### src/rtl/timer_counter.sv
// Time base of the timer peripheral: holds TCNT/TCR/TPSC/TARR, runs the
// prescaler and the auto-reload up-counter, and raises the update flag and
// interrupt. The next-cycle values of TCNT and TCR are exported
// combinationally so that capture/compare channels can detect counter motion.
//
// Bus write protocol: a write is a single-cycle event. When wen is high at a
// rising clk edge, the register whose one-hot reg_select bit is set takes
// (wdata & strobe_expanded). There is no ready/back-pressure; every write is
// accepted in the cycle it is presented. With wen low, nothing changes.
module timer_counter #(
  parameter int BITS_WIDTH    = 32,
  parameter int NUM_REGISTERS = 20,
  parameter int TCNT_IND      = 0,
  parameter int TCR_IND       = 1,
  parameter int TPSC_IND      = 2,
  parameter int TARR_IND      = 3
) (
  input  logic                     clk,
  input  logic                     n_rst,
  input  logic                     wen,
  input  logic [BITS_WIDTH-1:0]    wdata,
  input  logic [BITS_WIDTH-1:0]    strobe_expanded,
  input  logic [NUM_REGISTERS-1:0] reg_select,
  output logic [BITS_WIDTH-1:0]    tcnt,
  output logic [BITS_WIDTH-1:0]    nxt_tcnt,
  output logic [BITS_WIDTH-1:0]    tcr,
  output logic [BITS_WIDTH-1:0]    nxt_tcr,
  output logic [BITS_WIDTH-1:0]    tpsc,
  output logic [BITS_WIDTH-1:0]    tarr,
  output logic                     t_uirq
);

  // TCR bit positions
  localparam int RST_B  = 0;
  localparam int OPM_B  = 1;
  localparam int UIE_B  = 2;
  localparam int ARPE_B = 4;
  localparam int EN_B   = 7;
  localparam int UIF_B  = 8;

  // Bits that a TCR write loads directly (UIF is write-1-to-clear instead)
  localparam logic [BITS_WIDTH-1:0] WR_MASK  = BITS_WIDTH'(9'h097);
  localparam logic [BITS_WIDTH-1:0] UIF_MASK = BITS_WIDTH'(9'h100);
  localparam logic [BITS_WIDTH-1:0] ONE      = BITS_WIDTH'(1);

  logic [BITS_WIDTH-1:0] tcnt_q, tcnt_d;
  logic [BITS_WIDTH-1:0] tcr_q, tcr_d;
  logic [BITS_WIDTH-1:0] tpsc_q, tpsc_d;
  logic [BITS_WIDTH-1:0] tarr_q, tarr_d;
  logic [BITS_WIDTH-1:0] arr_shadow_q, arr_shadow_d;
  logic [BITS_WIDTH-1:0] psc_cnt_q, psc_cnt_d;
  logic                  t_uirq_q, t_uirq_d;

  logic [BITS_WIDTH-1:0] wr_val;
  logic                  wr_tcnt, wr_tcr, wr_tpsc, wr_tarr;
  logic                  tick, ovf;
  logic                  unused_sel;

  // Only four of the select lines address this block
  assign unused_sel = ^reg_select;

  // Decode bus writes to this block's registers
  always_comb begin
    wr_val  = wdata & strobe_expanded;
    wr_tcnt = wen & reg_select[TCNT_IND];
    wr_tcr  = wen & reg_select[TCR_IND];
    wr_tpsc = wen & reg_select[TPSC_IND];
    wr_tarr = wen & reg_select[TARR_IND];
  end

  // Prescaler tick and overflow detection; >= keeps both safe when the
  // limits are lowered below the running counts
  always_comb begin
    tick = tcr_q[EN_B] && (psc_cnt_q >= tpsc_q);
    ovf  = tick && !tcr_q[RST_B] && !wr_tcnt && (tcnt_q >= tarr_q);
  end

  // Next counter value: RST, then bus write, then tick, then hold
  always_comb begin
    tcnt_d = tcnt_q;
    if (tcr_q[RST_B]) begin
      tcnt_d = '0;
    end else if (wr_tcnt) begin
      tcnt_d = wr_val;
    end else if (tick) begin
      tcnt_d = ovf ? '0 : (tcnt_q + ONE);
    end
  end

  // Prescaler counter: cleared by RST or a tick, frozen while disabled
  always_comb begin
    psc_cnt_d = psc_cnt_q;
    if (tcr_q[RST_B]) begin
      psc_cnt_d = '0;
    end else if (tick) begin
      psc_cnt_d = '0;
    end else if (tcr_q[EN_B]) begin
      psc_cnt_d = psc_cnt_q + ONE;
    end
  end

  // Next control value: RST self-clears, UIF is sticky/W1C with hardware set
  // winning, OPM drops EN on overflow unless software writes TCR that cycle
  always_comb begin
    tcr_d        = tcr_q & (WR_MASK | UIF_MASK);
    tcr_d[RST_B] = 1'b0;
    if (wr_tcr) begin
      tcr_d = (wr_val & WR_MASK) | (tcr_q & UIF_MASK);
      if (wr_val[UIF_B]) begin
        tcr_d[UIF_B] = 1'b0;
      end
    end
    if (ovf) begin
      tcr_d[UIF_B] = 1'b1;
      if (tcr_q[OPM_B] && !wr_tcr) begin
        tcr_d[EN_B] = 1'b0;
      end
    end
  end

  // Prescaler reload, auto-reload shadow and active reload value
  always_comb begin
    tpsc_d       = wr_tpsc ? wr_val : tpsc_q;
    arr_shadow_d = wr_tarr ? wr_val : arr_shadow_q;
    tarr_d       = tarr_q;
    if (wr_tarr && !tcr_q[ARPE_B]) begin
      tarr_d = wr_val;
    end else if (ovf && tcr_q[ARPE_B]) begin
      tarr_d = arr_shadow_q;
    end
    t_uirq_d = tcr_d[UIF_B] & tcr_d[UIE_B];
  end

  // State registers with asynchronous active-low reset
  always_ff @(posedge clk or negedge n_rst) begin
    if (!n_rst) begin
      tcnt_q       <= '0;
      tcr_q        <= '0;
      tpsc_q       <= '0;
      tarr_q       <= '1;
      arr_shadow_q <= '0;
      psc_cnt_q    <= '0;
      t_uirq_q     <= 1'b0;
    end else begin
      tcnt_q       <= tcnt_d;
      tcr_q        <= tcr_d;
      tpsc_q       <= tpsc_d;
      tarr_q       <= tarr_d;
      arr_shadow_q <= arr_shadow_d;
      psc_cnt_q    <= psc_cnt_d;
      t_uirq_q     <= t_uirq_d;
    end
  end

  assign tcnt     = tcnt_q;
  assign nxt_tcnt = tcnt_d;
  assign tcr      = tcr_q;
  assign nxt_tcr  = tcr_d;
  assign tpsc     = tpsc_q;
  assign tarr     = tarr_q;
  assign t_uirq   = t_uirq_q;

endmodule

### config.mk
export PLATFORM = asap7
export DESIGN_NAME = timer_counter
export DESIGN_NICKNAME = d
export VERILOG_FILES = /design/src/rtl/timer_counter.sv
export SDC_FILE = /design/constraint.sdc
export NUM_CORES = 1
export LEC_CHECK = 0
export BUFFER_PORTS_ARGS = -buffer_cell BUFx3_ASAP7_75t_R
export CORE_UTILIZATION = 40
export CORNER = BC
export DETAILED_ROUTE_END_ITERATION = 10
export PLACE_DENSITY = 0.66
export RECOVER_POWER = 25
export SYNTH_ARGS = -nofsm -noshare
export SYNTH_HDL_FRONTEND = slang
export SYNTH_SLANG_ARGS = --single-unit
export TNS_END_PERCENT = 100
### constraint.sdc
# times in ps, capacitances in fF
create_clock -name clk -period 816 [get_ports clk]
set_input_delay 40.8 -clock clk [delete_from_list [all_inputs] [get_ports clk]]
set_output_delay 40.8 -clock clk [all_outputs]
set_load 2 [all_outputs]
---- Yosys cells after proc, flatten, opt, wreduce, memory -nomap -nowiden ----
Cells that the tools add are included.
cells by class
  add/sub/neg operators ................... 2
  multiply operators ...................... 0
  div/mod/pow operators ................... 0
  $lt $le $gt $ge ......................... 2
  eq/ne operators ......................... 0
  shift operators ......................... 0
  multiplexer cells ....................... 13
  bitwise logic cells ..................... 7
  reduce and logical (&&, ||, !) cells .... 13
operators by type and width
  kind                     number
  $mux W32                 10
  $add A32 B1 Y32 const B  2
  $ge A32 B32 Y1           2
  $and A32 B32 Y32         1
  $or A8 B9 Y9             1
  $logic_and A1 B1 Y1      7
  $and A1 B1 Y1            5
  $logic_not A1 Y1         4
  $reduce_bool A3 Y1       1
  $mux W1                  2
  $mux W2                  1
  $reduce_bool A2 Y1       1
word-level totals
  flip-flop bits (word level) ............. 193
  bits in latches ......................... 0
  memory bits (writable) .................. 0
  ROM bits ................................ 0
  output and inout port bits .............. 193
  memories ................................ 0

---- Logic depth before layout (Yosys ltp) ----
Gate-level depths: netlist of the first run.
  depth after elaboration ................. 9
  depth in mapped cells ................... 10

---- Least setup slack after synthesis of the first run ----
No wires, ideal clock.
  path kind ............................... register to output
  start ................................... register psc_cnt_q[28]
  end ..................................... output nxt_tcnt[15]
  arrival ................................. 290.1 ps
  required time ........................... 775.2 ps
  path slack .............................. 485.1 ps
  cell stages (with the launch flop) ...... 10
  path buffers ............................ 1
  cells stage by stage .................... DFFASRHQNx1 XOR2x2 AO221x1 OR4x1 OR4x1 AO21x1 AO31x2 OA211x2 BUFx2 AO32x1
between the ends
  longest elaborated chain between the ends .. 9
ends and longest elaborated chain
  what                              line  text
  start, declared                   51    logic [BITS_WIDTH-1:0] psc_cnt_q, psc_cnt_d;
  start signal, assigned            150   psc_cnt_q <= psc_cnt_d;
  $ge A32 B32 Y1 (*)                74    tick = tcr_q[EN_B] && (psc_cnt_q >= tpsc_q);
  $logic_and A1 B1 Y1 (*)           74
  $logic_and A1 B1 Y1 (3 in a row)  75    ovf = tick && !tcr_q[RST_B] && !wr_tcnt && (tcnt_q >= tarr_q);
  $mux W32                          86    tcnt_d = ovf ? '0 : (tcnt_q + ONE);
  $mux W32 (*)                      85    end else if (tick) begin
  $mux W32 (*)                      83    end else if (wr_tcnt) begin
  $mux W32 (*)                      81    if (tcr_q[RST_B]) begin
  end, declared                     25    output logic [BITS_WIDTH-1:0] nxt_tcnt,
Every way passes the cells marked *; elsewhere a longest branch is shown, timed or not.

---- Worst setup path in the final report of the first run ----
  start ................................... register psc_cnt_q[28]
  end ..................................... output nxt_tcnt[29]
The elaborated chain is that of the path after synthesis.

==> impl_metrics.env, run 1 <==
export IMPL_synthCells=1160
export IMPL_ys_warn_count=1
export IMPL_hold_depth=3
export IMPL_coreArea_um2=383
export IMPL_fin_util=0.487
export IMPL_vias=12572
export IMPL_ys_ff_latch=167
export IMPL_io_pins=280
export IMPL_fin_crit_ps=506
export IMPL_path_cells="XOR2x2 > AO221x1 > OR4x1 > OR4x1 > AO21x1 > AO31x2 > OA211x2 > AO32x1 > BUFx3"
export IMPL_cts_tree="built"
export IMPL_drc=0
export IMPL_root_buffer="BUFx4"
export IMPL_cp_start_kind="flop"
export IMPL_outcome="complete, but fails checks"
export IMPL_cts_buffers=17
export IMPL_yosysMostFrequentCell="DFFASRHQNx1"
export IMPL_ant_nets=0
export IMPL_r2r_start="tcnt[0]"
export IMPL_ys_async_sr_fraction=1.00
export IMPL_p_leak_nw=95.9
export IMPL_violations="capacitance limit, slew limit"
export IMPL_yosysTopAreaCell="DFFASRHQNx1"
export IMPL_cts_resized=0
export IMPL_dr_pass1_iters=4
export IMPL_htree_levels=4
export IMPL_whs_ps=4.41
export IMPL_area_growth_pct=19.2
export IMPL_diodes=0
export IMPL_setup_viol=0
export IMPL_fp_dieH_um=21.8
export IMPL_worst_r2r_setup_slack_ps=425
export IMPL_r2r_end="tarr[30]"
export IMPL_path_depth=9
export IMPL_finClkSkew_ps=4.99
export IMPL_finalSetupTns_ps=0
export IMPL_setup_worst_path_end="nxt_tcnt[29]"
export IMPL_synth_top_cell_area_share=0.404
export IMPL_synth_cell_type_count=46
export IMPL_startpoint="psc_cnt_q[28]"
export IMPL_clockBufferDepth=2
export IMPL_crit_type="reg -> out"
export IMPL_finalHoldViolCount=0
export IMPL_synth_ff_type="DFFASRHQNx1"
export IMPL_track_usage=0.105
export IMPL_avgSynthCellArea_um2=0.135
export IMPL_worstMarginPinSlew_ps=398
export IMPL_cts_sinks=167
export IMPL_cpPeakStageDelay_ps=66
export IMPL_period_share=0.620
export IMPL_postCtsSetupBuffers=0
export IMPL_ctsHoldBuffers=3
export IMPL_synthesis_area_um2=157
export IMPL_drv_slew=117
export IMPL_grt_pass1_wl_um=6280
export IMPL_avgRoutedWirePerCell_um=2.55
export IMPL_pwr_density_cell_nw_per_um2=4750
export IMPL_grt_pass1_vias=10980
export IMPL_slew_headroom=-0.244
export IMPL_die_x_um=21.8
export IMPL_cp_num_buf_inv=1
export IMPL_crit_family="compound AO/OA/AOI/OAI gates"
export IMPL_grt_max_degree=101
export IMPL_max_cap_viol_count=1
export IMPL_clk_latency_ps=66
export IMPL_fill_cells=2004
export IMPL_dp_hpwl_um=3110
export IMPL_port_buffers=211
export IMPL_viasPerCell=7.57
export IMPL_yosysSeqAreaShare=0.404
export IMPL_min_from="strobe_expanded[26]"
export IMPL_rsz0062_at_grt="no"
export IMPL_overflow=0
export IMPL_crit_path_max_fanout=46
export IMPL_synth_area_leaders="DFFASRHQNx1 40%, NOR2x1 5.9%, AND2x2 5.6%"
export IMPL_reg2reg_depth=8
export IMPL_max_clock_freq_mhz=1980
export IMPL_die_area_um2=474
export IMPL_dr_first_iter_drc_count=322
export IMPL_ir_worst_vdd_mv=1.93
export IMPL_final_nets=1590
export IMPL_start_util=0.409
export IMPL_drt_total_wl_um=4240
export IMPL_crit_required_ps=775
export IMPL_place_congestion=0.583
export IMPL_hold_path_class="in -> reg"
export IMPL_synthTopCellsByCount="167 x DFFASRHQNx1, 131 x INVx1, 110 x BUFx2, 106 x NOR2x1, 100 x AND2x2"
export IMPL_slowest_stage="OA211x2"
export IMPL_path_common_cell="OR4x1"
export IMPL_endpoint_kind="output pin"
export IMPL_critPathArrivalTime_ps=465
export IMPL_drive_gt1_frac=0.337
export IMPL_num_rows=72
export IMPL_clkTransAtPathRegs_ps=15
-- logic make-up after synthesis --
family | Yosys count | share of synthesized area
compound gates | 270 | 0.206
xor+xnor | 43 | 0.0441
fa+ha+maj | 3 | 0.00251
buf+inv | 242 | 0.0888
flops | 167 | 0.404
other cells | 2 | 0.000559
simple gates | 433 | 0.254
-- worst min path at each step --
| stage | to | slack (ps) |
|---|---|---|
| 2_1_floorplan | tarr[0] | 15 |
| 3_3_place_gp | tpsc[0] | 53 |
| 3_5_place_dp | tpsc[0] | 53 |
| 4_1_cts | arr_shadow_q[25] | 2 |
| 5_1_grt | tpsc[14] | 0.8 |
| 6_report | arr_shadow_q[26] | 4 |
-- registers in the layout, indices dropped and copies added (netlist names) --
register,cells
tpsc,32
arr_shadow_q,32
t_uirq,1
tcnt,32
tarr,32
tcr,6
psc_cnt_q,32
-- area by class of cell --
type                            count  area [um2]  share of cell area
Clock inverter                     10        1.17             0.00625
Clock buffer                       22        4.37              0.0234
Tap cell                          144        4.20              0.0225
Multi-Input combinational cell    749        79.3               0.425
Inverter                          131        5.73              0.0307
Tie cell                          219        9.58              0.0513
Timing Repair Buffer              218        19.0               0.102
Sequential cell                   167        63.3               0.339
-- worst min-delay path: stages --
cell and delay (ps):
BUFx3 9, AND2x2 16, AO21x1 16
-- power breakdown --
group	internal (mW)	switching [mW]
Clock	0.159	0.131
Combinational	0.145	0.137
Sequential	0.263	0.0495
-- per-stage QoR --
step           instances  instance area (um2)  setup slack (ps)  power [mW]
2_1_floorplan       1377                  166               485       0.511
3_3_place_gp        1624                  181               388       0.597
3_5_place_dp        1624                  181               386       0.600
4_1_cts             1659                  187               314       0.888
5_1_grt             1660                  187               294       0.913
6_report            1660                  187               310       0.886
-- metal layers --
layer  wire [um]  vias up  global-route usage
M6             2        0                   0
M7             0        -                   0
M1             -     4423                   -
M5           130        2              0.0252
M3          1970      950               0.199
M4           491      144              0.0377
M2          1650     7053               0.254
-- layout by cell type, fill, tap and decap left out, drive strengths merged, types with 6 or more instances in the layout --
cell         n
AND2       101
OR4         35
AO221       37
TIEHI      167
OA21        23
OA211       21
NOR2       106
DFFASRHQN  167
AOI22        8
TIELO       52
INV        140
OR5         13
OAI21       36
AO32        22
AND3        31
BUF        240
AND5        15
AND4         6
AO22        18
XNOR2       39
AO21        78
NAND2       40
OR3         40
OR2         45
No activity file was read; power rests on OpenSTA's default activity.
==> inputs of run 2 (changes only) <==
- ABC_AREA: unset -> 1
- clock period: 816 -> 510 ps (I/O delays scaled with it)
==> impl_metrics.env, run 2 <==
export IMPL_track_usage=0.102
export IMPL_num_rows=75
export IMPL_cp_start_kind="flop"
export IMPL_rsz0062_at_grt="no"
export IMPL_ys_async_sr_fraction=1.00
export IMPL_synthesis_area_um2=169
export IMPL_ant_nets=0
export IMPL_port_buffers=211
export IMPL_place_congestion=0.558
export IMPL_area_growth_pct=22.3
export IMPL_p_leak_nw=112
export IMPL_crit_path_max_fanout=21
export IMPL_dr_pass1_iters=4
export IMPL_yosysMostFrequentCell="DFFASRHQNx1"
export IMPL_hold_path_class="in -> reg"
export IMPL_synthTopCellsByCount="167 x DFFASRHQNx1, 165 x INVx1, 162 x NAND2x1, 155 x NOR2x1, 98 x BUFx2"
export IMPL_path_cells="XOR2x2 > OR2x2 > NOR2x1 > NAND2x1 > NOR2x1 > NAND2x1 > AOI21x1 > BUFx3 > NAND2x1 > NOR2x1 > XOR2x2 > NAND2x1 > AOI21x1 > BUFx3"
export IMPL_slowest_stage="DFFASRHQNx1"
export IMPL_critPathArrivalTime_ps=400
export IMPL_placed_cell_area_um2=194
export IMPL_finalHoldViolCount=0
export IMPL_yosysSeqAreaShare=0.375
export IMPL_period_share=0.835
export IMPL_fill_cells=2197
export IMPL_crit_family="simple AND/OR/NAND/NOR gates"
export IMPL_drc=0
export IMPL_cts_tree="built"
export IMPL_violations="capacitance limit, slew limit"
export IMPL_postCtsSetupBuffers=0
export IMPL_clk_latency_ps=68
export IMPL_ir_worst_vdd_mv=2.21
export IMPL_cpPeakStageDelay_ps=55
export IMPL_avgSynthCellArea_um2=0.128
export IMPL_root_buffer="BUFx4"
export IMPL_outcome="complete, but fails checks"
export IMPL_yosysTopAreaCell="DFFASRHQNx1"
export IMPL_stdcell_area_um2=206
export IMPL_worstMarginPinSlew_ps=391
export IMPL_io_pins=280
export IMPL_grt_pass1_wl_um=6490
export IMPL_avgRoutedWirePerCell_um=2.21
export IMPL_drv_slew=92
export IMPL_setup_viol=0
export IMPL_final_nets=1850
export IMPL_synth_top_cell_area_share=0.375
export IMPL_finalSetupTns_ps=0
export IMPL_start_util=0.407
export IMPL_grt_max_degree=92
export IMPL_drt_total_wl_um=4260
export IMPL_ys_warn_count=1
export IMPL_vias=12758
export IMPL_pwr_density_cell_nw_per_um2=7110
export IMPL_clkTransAtPathRegs_ps=17
export IMPL_die_x_um=22.5
export IMPL_final_common_cell="BUFx3"
export IMPL_finClkSkew_ps=6.14
export IMPL_grt_pass1_vias=12001
export IMPL_dp_hpwl_um=3160
export IMPL_diodes=0
export IMPL_drive_gt1_frac=0.306
export IMPL_setup_ws_ps=84.3
export IMPL_dp_slack_ps=159
export IMPL_synth_cell_type_count=38
export IMPL_endpoint_kind="output pin"
export IMPL_synth_ff_type="DFFASRHQNx1"
export IMPL_slew_headroom=-0.222
export IMPL_ys_ff_latch=167
export IMPL_synth_area_leaders="DFFASRHQNx1 38%, NAND2x1 8.4%, NOR2x1 8.0%"
export IMPL_coreArea_um2=414
export IMPL_cts_resized=0
export IMPL_max_clock_freq_mhz=2350
export IMPL_dr_first_iter_drc_count=130
export IMPL_overflow=0
export IMPL_cts_buffers=17
export IMPL_cts_sinks=167
export IMPL_synthCells=1315
export IMPL_path_common_cell="NAND2x1"
export IMPL_max_cap_viol_count=1
export IMPL_fp_dieH_um=22.5
export IMPL_layout_common_cells="219 x BUFx3, 167 x DFFASRHQNx1, 167 x TIEHIx1, 165 x INVx1, 162 x NAND2x1"
export IMPL_fin_crit_ps=426
export IMPL_die_area_um2=508
export IMPL_cp_num_buf_inv=2
export IMPL_ctsHoldBuffers=97
export IMPL_crit_required_ps=485
export IMPL_htree_levels=4
export IMPL_viasPerCell=6.62
export IMPL_crit_type="reg -> out"
export IMPL_clockBufferDepth=2
run 2: cell count changes after synthesis, sizes merged, moves of 22 or more:
| cell | previous run | this run |
|---|---|---|
| AND2 | 101 | 57 |
| AND3 | 31 | 79 |
| AO221 | 37 | 0 |
| AOI21 | 5 | 83 |
| INV | 131 | 183 |
| NAND2 | 40 | 201 |
| NOR2 | 106 | 158 |
| OR2 | 45 | 6 |
| OR3 | 40 | 1 |
| OR4 | 35 | 13 |
| XOR2 | 4 | 26 |
run 2: kinds of logic after synthesis:
logic type | after synthesis | share of synthesized area
AND/OR/NAND/NOR | 551 | 0.313
buffers and inverters | 295 | 0.102
AO/OA/AOI/OAI | 237 | 0.151
flip-flops | 167 | 0.375
XOR/XNOR | 49 | 0.0469
adder cells (fa/ha/maj) | 14 | 0.0109
other | 2 | 0.000519
run 2: area by class of cell:
cell class / count / area [um2] / share of cell area
well taps: 150 / 4.37 / 0.0212
inverters: 183 / 8.28 / 0.0401
multi-input cells: 851 / 88.0 / 0.427
clock inverters: 14 / 2.03 / 0.00982
flip-flops and latches: 167 / 63.3 / 0.307
repair buffers: 324 / 27.1 / 0.131
clock buffers: 18 / 3.60 / 0.0175
tie cells: 219 / 9.58 / 0.0464
run 2: per-layer routing:
metal / track usage / vias to the layer above / wire, um
M1: - / 4757 / -
M2: 0.230 / 7058 / 1550
M3: 0.208 / 759 / 2100
M4: 0.0334 / 184 / 443
M5: 0.0282 / 0 / 165
M6: 0 / 0 / 0
M7: 0 / - / 0
run 2: through the flow:
step           power (mW)  instances   util  hold WS (ps)
2_1_floorplan       0.884       1532      -        -0.292
3_3_place_gp         1.01       1796  0.467          45.1
3_5_place_dp         1.02       1796  0.467          45.6
4_1_cts              1.47       1925  0.498        0.0172
5_1_grt              1.52       1926  0.498         0.151
6_report             1.47       1926  0.498          3.35
run 2: final timing paths:
kind | startpoint | to | slack (ps) | cells past startpoint
worst max register to register | tpsc[27] | psc_cnt_q[21] | 156 | 12
worst min register to register | psc_cnt_q[31] | psc_cnt_q[31] | 45 | 1
worst max-delay path | tpsc[27] | nxt_tcnt[21] | 84 | 14
min in group asynchronous | n_rst | arr_shadow_q[2] | 26 | 2
worst min-delay path | wdata[12] | tpsc[12] | 3 | 4
max in group asynchronous | n_rst | tpsc[17] | 290 | 3
run 2: report_power, final:
| part | internal (mW) | leakage, nW | switching (mW) |
|---|---|---|---|
| logic | 0.251 | 89.2 | 0.292 |
| clock network | 0.219 | 4.54 | 0.222 |
| registers | 0.414 | 17.9 | 0.0687 |
run 2: worst register-to-register path: cells and delay by family, from the launching register on:
family / cells / stage delay [ps]
AO/OA/AOI/OAI: 2 / 38
AND/OR/NAND/NOR: 7 / 132
buffers and inverters: 2 / 81
flip-flops: 1 / 55
XOR/XNOR: 1 / 33
==> inputs of run 3 (changes only) <==
- clock period: 510 -> 440 ps (I/O delays scaled with it)
==> impl_metrics.env, run 3 (same netlist as run 2, synthesis figures left out) <==
export IMPL_cp_start_kind="flop"
export IMPL_max_cap_viol_count=0
export IMPL_slew_headroom=-0.0398
export IMPL_crit_type="reg -> out"
export IMPL_cts_sinks=167
export IMPL_dp_hpwl_um=3220
export IMPL_diodes=0
export IMPL_critPathArrivalTime_ps=389
export IMPL_cts_tree="built"
export IMPL_finalHoldViolCount=0
export IMPL_drt_total_wl_um=4290
export IMPL_pwr_density_cell_nw_per_um2=8100
export IMPL_startpoint="psc_cnt_q[23]"
export IMPL_drv_slew=31
export IMPL_port_buffers=211
export IMPL_ant_nets=0
export IMPL_power_frac_clock=0.290
export IMPL_place_congestion=0.568
export IMPL_switching_share=0.388
export IMPL_hold_path_class="in -> reg"
export IMPL_rsz0062_at_grt="no"
export IMPL_pwr_share_seq=0.333
export IMPL_fp_dieH_um=22.5
export IMPL_finClkSkew_ps=5.29
export IMPL_dp_slack_ps=89.4
export IMPL_fill_cells=2236
export IMPL_p_int_mw=1.03
export IMPL_htree_levels=4
export IMPL_min_from="wdata[19]"
export IMPL_drive_gt1_frac=0.323
export IMPL_setup_ws_ps=28.6
export IMPL_die_area_um2=508
export IMPL_r2r_end="tarr[25]"
export IMPL_crit_path_max_fanout=10
export IMPL_ir_worst_vdd_mv=3.61
export IMPL_area_growth_pct=23.6
export IMPL_coreArea_um2=414
export IMPL_cts_buffers=17
export IMPL_wl_m2_um=1570
export IMPL_final_common_cell="BUFx3"
export IMPL_grt_pass1_wl_um=6490
export IMPL_dr_first_iter_drc_count=206
export IMPL_m3_length_um=2090
export IMPL_max_clock_freq_mhz=2430
export IMPL_grt_pass1_vias=12187
export IMPL_vias=13010
export IMPL_crit_required_ps=418
export IMPL_setup_viol=0
export IMPL_setup_worst_path_end="nxt_tcnt[26]"
export IMPL_wl_m4_um=442
export IMPL_layout_common_cells="223 x BUFx3, 167 x DFFASRHQNx1, 167 x TIEHIx1, 165 x INVx1, 161 x NAND2x1"
export IMPL_grt_max_degree=76
export IMPL_num_rows=75
export IMPL_viasPerCell=6.61
export IMPL_root_buffer="BUFx4"
export IMPL_outcome="complete, but fails checks"
export IMPL_violations="slew limit"
export IMPL_track_usage=0.102
export IMPL_finalSetupTns_ps=0
export IMPL_postCtsSetupBuffers=0
export IMPL_avgRoutedWirePerCell_um=2.18
export IMPL_endpoint_kind="output pin"
export IMPL_r2r_start="psc_cnt_q[23]"
export IMPL_drc=0
export IMPL_overflow=0
export IMPL_start_util=0.407
export IMPL_seq_area_um2=63.3
export IMPL_final_nets=1893
export IMPL_period_share=0.935
export IMPL_worstMarginPinSlew_ps=333
export IMPL_fin_crit_ps=411
export IMPL_dr_pass1_iters=4
export IMPL_worst_r2r_setup_slack_ps=86
export IMPL_clkTransAtPathRegs_ps=13
export IMPL_pwr_share_comb=0.378
export IMPL_die_x_um=22.5
export IMPL_power_switching_mw=0.655
export IMPL_clk_latency_ps=66
export IMPL_multi_input_area_um2=88.1
export IMPL_p_leak_nw=113
export IMPL_io_pins=280
export IMPL_reg2reg_depth=14
export IMPL_clockBufferDepth=2
## run 3: how the worst min path moves through the flow
| stage | end | slack, ps | cells past startpoint |
|---|---|---|---|
| detailed placement | psc_cnt_q[31] | 45 | 1 |
| global route | tpsc[31] | 0.1 | 4 |
| global placement | psc_cnt_q[31] | 45 | 1 |
| floorplan | tarr[0] | -4 | 0 |
| finish | tpsc[19] | 3 | 4 |
| CTS | tpsc[27] | 0.007 | 4 |
## run 3: power by group through the flow
stage                     sequential [mW]  clock, mW  combinational, mW
after floorplan                     0.548          0              0.476
after global routing                0.567      0.513              0.669
after detailed placement            0.571          0              0.607
after global placement              0.570          0              0.603
after CTS                           0.562      0.495              0.640
final                               0.562      0.490              0.638
## run 3: stage by stage
| step | hold WS, ps | power, mW | cells | utilization | cell area [um2] |
|---|---|---|---|---|---|
| 6_report | 2.68 | 1.69 | 1968 | 0.503 | 209 |
| 5_1_grt | 0.145 | 1.75 | 1968 | 0.503 | 209 |
| 4_1_cts | 0.00653 | 1.70 | 1961 | 0.502 | 208 |
| 3_5_place_dp | 45.0 | 1.18 | 1798 | 0.467 | 194 |
| 3_3_place_gp | 44.8 | 1.17 | 1798 | 0.467 | 194 |
| 2_1_floorplan | -3.79 | 1.02 | 1532 | - | 178 |
## run 3: what timing repair did
item                       CTS  global route
gates resized for setup      0             1
setup endpoints to repair    0             1
hold buffers               132             7
hold endpoints to repair   168             7
## run 3: area by class of cell
cell class              count  share of cell area
flip-flops and latches    167               0.304
repair buffers            367               0.145
clock buffers              21              0.0185
well taps                 150              0.0210
multi-input cells         851               0.422
clock inverters            10             0.00420
inverters                 183              0.0397
tie cells                 219              0.0459
## run 3: worst max-delay path, stage by stage, from the launching register on
cell and delay (ps):
DFFASRHQNx1 63, XNOR2x1 26, NAND2x1 15, NOR3x1 14
NAND2x1 14, NOR2x1 11, NAND2x1 14, AOI21x1 12
AND2x2 23, AOI21x1 44, BUFx3 37, NAND3x1 11
AOI21x1 13, BUFx3 19
## run 3: routing by layer
metal	up-vias	global-route usage	share of wire
M1	4843	-	-
M2	7196	0.229	0.37
M3	768	0.205	0.49
M4	203	0.0335	0.10
M5	0	0.0313	0.044
M6	0	0	0
M7	-	0	0
